## src/rtl/obuf_pkg.sv

```systemverilog
// obuf_pkg: shared types, constants and helpers for the output-buffer read side
package obuf_pkg;

    typedef enum logic [1:0] {ST_FILL, ST_DRAIN, ST_OUT} rd_state_t;

    localparam int OBUF_LANES = 4;

    // fill count 0..4 -> contiguous low-order byte enable mask
    function automatic logic [3:0] be_from_fill(input logic [2:0] fill);
        return 4'((5'd1 << fill) - 5'd1);
    endfunction

endpackage

```

## src/rtl/obuf_word_packer.sv

```systemverilog
// obuf_word_packer: byte lane registers and fill counter for little-endian word assembly
module obuf_word_packer
    import obuf_pkg::*;
(
    input  logic                      r_clk,
    input  logic                      n_rst,
    input  logic                      cap,
    input  logic                      clr,
    input  logic [7:0]                rdata,
    output logic [2:0]                fill,
    output logic [8*OBUF_LANES-1:0]   lanes
);

    // capture the arriving byte into the next free lane; clear everything on hand-off
    always_ff @(posedge r_clk or negedge n_rst) begin
        if (!n_rst) begin
            fill  <= '0;
            lanes <= '0;
        end else if (clr) begin
            fill  <= '0;
            lanes <= '0;
        end else if (cap) begin
            lanes[{fill[1:0], 3'b000} +: 8] <= rdata;
            fill                            <= fill + 3'd1;
        end
    end

endmodule

```

## src/rtl/obuf_read_packer.sv

```systemverilog
// obuf_read_packer: pops the output FIFO and emits packed 32-bit words on a valid/ready port
module obuf_read_packer
    import obuf_pkg::*;
#(
    parameter int LANES = 4,
    parameter int CNT_W = 16
) (
    input  logic                 r_clk,
    input  logic                 n_rst,
    input  logic                 fifo_empty,
    input  logic [7:0]           fifo_rdata,
    output logic                 r_en,
    input  logic                 flush,
    output logic [8*LANES-1:0]   out_data,
    output logic [LANES-1:0]     out_be,
    output logic                 out_last,
    output logic                 out_valid,
    input  logic                 out_ready,
    output logic [CNT_W-1:0]     words_sent
);

    rd_state_t                 state, state_n;
    logic                      inflight;
    logic                      flush_pend;
    logic                      last_q;
    logic                      accept;
    logic                      drop;
    logic [2:0]                fill;
    logic [8*OBUF_LANES-1:0]   lanes;

    obuf_word_packer u_pack (
        .r_clk (r_clk),
        .n_rst (n_rst),
        .cap   (inflight),
        .clr   (accept),
        .rdata (fifo_rdata),
        .fill  (fill),
        .lanes (lanes)
    );

    // state register
    always_ff @(posedge r_clk or negedge n_rst) begin
        if (!n_rst) state <= ST_FILL;
        else        state <= state_n;
    end

    // next state: a capture completing the word wins over a pending flush
    always_comb begin
        state_n = state;
        case (state)
            ST_FILL:  state_n = (inflight && fill == 3'd3) ? ST_OUT
                              : !flush_pend                ? ST_FILL
                              : inflight                   ? ST_DRAIN
                              : (fill != 3'd0)             ? ST_OUT
                              :                              ST_FILL;
            ST_DRAIN: state_n = inflight ? ST_DRAIN : ST_OUT;
            ST_OUT:   state_n = out_ready ? ST_FILL : ST_OUT;
            default:  state_n = ST_FILL;
        endcase
    end

    // outputs: pops only while filling, word fields gated to zero outside OUT
    always_comb begin
        r_en      = n_rst & (state == ST_FILL) & ~fifo_empty & ~flush_pend
                  & ((4'(fill) + 4'(inflight)) < 4'(LANES));
        out_valid = (state == ST_OUT);
        out_data  = out_valid ? lanes : '0;
        out_be    = out_valid ? be_from_fill(fill) : '0;
        out_last  = out_valid & last_q;
        accept    = out_valid & out_ready;
        drop      = (state == ST_FILL) & flush_pend & (fill == 3'd0) & ~inflight;
    end

    // in-flight tracking, flush bookkeeping, frozen last flag and accepted-word counter
    always_ff @(posedge r_clk or negedge n_rst) begin
        if (!n_rst) begin
            inflight   <= 1'b0;
            flush_pend <= 1'b0;
            last_q     <= 1'b0;
            words_sent <= '0;
        end else begin
            inflight   <= r_en;
            flush_pend <= flush | (flush_pend & ~(accept & last_q) & ~drop);
            if (state != ST_OUT && state_n == ST_OUT) last_q <= flush_pend;
            if (accept) words_sent <= words_sent + CNT_W'(1);
        end
    end

endmodule
```

## config.mk

```make
export PLATFORM = asap7
export DESIGN_NAME = obuf_read_packer
export DESIGN_NICKNAME = d
export VERILOG_FILES = /design/src/rtl/obuf_pkg.sv /design/src/rtl/obuf_word_packer.sv /design/src/rtl/obuf_read_packer.sv
export SDC_FILE = /design/constraint.sdc
export NUM_CORES = 1
export LEC_CHECK = 0
export ABC_CLOCK_PERIOD_IN_PS = 945
export BUFFER_PORTS_ARGS = -buffer_cell BUFx2_ASAP7_75t_R
export CORE_MARGIN = 1
export CORE_UTILIZATION = 35
export CORNER = TC
export DETAILED_ROUTE_END_ITERATION = 10
export SYNTH_ARGS = -nofsm -noshare
export SYNTH_HDL_FRONTEND = slang
export SYNTH_SLANG_ARGS = --single-unit
```

## constraint.sdc

```tcl
# times in ps, capacitances in fF
create_clock -name r_clk -period 945 [get_ports r_clk]
set_input_delay 141.75 -clock r_clk [delete_from_list [all_inputs] [get_ports r_clk]]
set_output_delay 141.75 -clock r_clk [all_outputs]
set_load 1 [all_outputs]
```

==> results.json <==
{
  "pre_cts_ws_ps": 473,
  "drtIter0Drc": 81,
  "routabilityCongestion": 0.526,
  "slew_headroom": 0.312,
  "finClkSkew_ps": 3.93,
  "yosysUniqueCellTypes": 23,
  "synth.top_cell.area_share": 0.521,
  "synth_common_cells": "DFFASRHQNx1 (56), NOR2x1 (37), NAND2x1 (34), OA211x2 (34), INVx1 (26)",
  "die_h_microns": 12.8,
  "cts_setup_buffers": 0,
  "ys_top_cells_by_area": "DFFASRHQNx1 (52%), OA211x2 (9.7%), NOR2x1 (7.9%), NAND2x1 (7.3%), XNOR2x2 (3.1%)",
  "cts_resized": 0,
  "clockBufferDepth": 2,
  "crit_end": "out_be[1]",
  "cts_buffers": 5,
  "hold_violations": 0,
  "worstSetupEndpointType": "primary output",
  "hold_buffers": 0,
  "synth_ff_type": "DFFASRHQNx1",
  "area_growth_pct": 23.7,
  "antenna_cells": 0,
  "dr_wl_m4_microns": 88,
  "post-route-util": 0.446,
  "vias": 2807,
  "die_x_microns": 12.8,
  "grt_pass1_wl_microns": 1350,
  "rr_worst_depth": 5,
  "p_leak_uw": 0.0335,
  "maxSlewViolCount": 0,
  "wl_m3_microns": 389,
  "reg2reg_slack_ps": 591,
  "cp.arrival_ps": 403,
  "required_ps": 803,
  "worst_ir_drop_vdd_mv": 1.40,
  "finalSetupViolCount": 0,
  "grt_usage": 0.0631,
  "p_per_area_nw_per_um2": 5050,
  "gr-total-overflow": 0,
  "final_nets": 394,
  "core_area_sq_um": 113,
  "hold_path_class": "reg -> reg",
  "synth_top_area_cell": "DFFASRHQNx1",
  "synthArstFlopShare": 1.00,
  "initial_core_util": 0.360,
  "reg2reg_from": "state[0]",
  "yosysSeqAreaShare": 0.521,
  "port_buffers": 67,
  "cts_sinks": 56,
  "cts-htree-levels": 2,
  "grt_max_degree": 58,
  "ant_nets": 0,
  "rsz0062_at_grt": "false",
  "via_per_inst": 6.10,
  "first_pass_iters": 3,
  "grt_pass1_vias": 2671,
  "drc": 0,
  "routed_wl_microns": 828,
  "fin_setup_tns_ps": 0,
  "drive_above_1_share": 0.353,
  "fin_ws_ps": 401,
  "ios": 68,
  "yosysMostFrequentCell": "DFFASRHQNx1",
  "status": "complete, no violations",
  "critPathLaunchType": "flip-flop",
  "multi_input_area_sq_um": 17.1,
  "period_needed_ps": 544,
  "max_freq_mhz": 1840,
  "wl_m2_microns": 324,
  "clock-root-buffer": "BUFx4",
  "r2r_end": "words_sent[13]",
  "row_count": 39,
  "clk_pin_slew_ps": 29,
  "fillers": 624,
  "regArea_sq_um": 21.2,
  "synthCells": 266,
  "yosys_warnings": 1,
  "cts_tree": "built",
  "crit_fanout": 20,
  "dp_hpwl_microns": 579,
  "routedWlPerCell_microns": 1.80,
  "critPathLaunch": "state[1]",
  "critPathKind": "reg -> out",
  "tightest_slew_ps": 220,
  "clk_latency_ps": 59,
  "netlist_area_sq_um": 40.8,
  "drv_cap": 0,
  "ys_ff_latch": 56,
  "syn_avg_cell_area_sq_um": 0.153,
  "die_area_sq_um": 164,
  "period_share": 0.576
}
[critical path, stage by stage (launching register included)]
cell	delay (ps)
DFFASRHQNx1	78
INVx1	23
NAND2x1	92
BUFx3	71
INVx1	22
OA21x2	22
BUFx2	19
[logic make-up (layout without fill, tap and decap cells)]
logic type | count (synthesis) | after routing | synth area share
compound gates | 48 | 48 | 0.135
buf+inv | 43 | 104 | 0.0583
other cells | 1 | 56 | 0.00107
flops | 56 | 56 | 0.521
xor+xnor | 14 | 14 | 0.0568
simple gates | 104 | 104 | 0.228
[sequential cells by signal, summed over array words and instances (netlist names)]
register,cells
u_pack.lanes,32
words_sent,16
inflight,1
state,2
u_pack.fill,3
last_q,1
flush_pend,1
[report_power, final]
group / leakage (uW) / internal, uW / switching (uW)
logic: 0.0232 / 53.2 / 46.0
clock network: 0.00145 / 22.1 / 22.0
registers: 0.00887 / 88.0 / 23.6
[area by class of cell]
class | instances | area share
Sequential cell | 56 | 0.421
Tie cell | 56 | 0.0486
Inverter | 27 | 0.0237
Timing Repair Buffer | 69 | 0.100
Clock buffer | 8 | 0.0217
Tap cell | 78 | 0.0451
Multi-Input combinational cell | 166 | 0.340
[placed cells by master, fill, tap and decap left out, drive strengths merged]
cell type,n
BUF,77
XOR2,1
TIEHI,56
OAI21,6
NOR2,37
AND3,3
AND4,3
OR3,9
INV,27
AOI22,1
DFFASRHQN,56
NAND2,34
OA21,5
OR4,6
AO21,2
OA211,34
OR2,2
OR5,3
AND2,7
XNOR2,13
[routing by layer]
metal | part of all wire | GRT usage
M7 | 0 | 0
M6 | 0 | 0
M5 | 0.031 | 0.0163
M4 | 0.11 | 0.0255
M3 | 0.47 | 0.122
M2 | 0.39 | 0.147
[per-stage QoR]
stage / cell area [sq um] / std cells / hold WS [ps] / power, uW
5_1_grt: 50.4 / 460 / 69.0 / 266
3_5_place_dp: 49.3 / 452 / 66.5 / 214
2_1_floorplan: 43.2 / 321 / 67.1 / 190
3_3_place_gp: 49.3 / 452 / 67.4 / 213
4_1_cts: 50.4 / 460 / 65.5 / 257
6_report: 50.4 / 460 / 65.6 / 255
[worst min path at each step]
stage / startpoint / endpoint / slack [ps] / cells after the start
final: words_sent[15] / words_sent[15] / 66 / 2
after global routing: words_sent[15] / words_sent[15] / 69 / 2
after CTS: words_sent[15] / words_sent[15] / 66 / 2
after detailed placement: words_sent[15] / words_sent[15] / 67 / 2
after global placement: words_sent[15] / words_sent[15] / 67 / 2
after floorplan: words_sent[15] / words_sent[15] / 67 / 2
No activity file was read; power rests on OpenSTA's default activity.
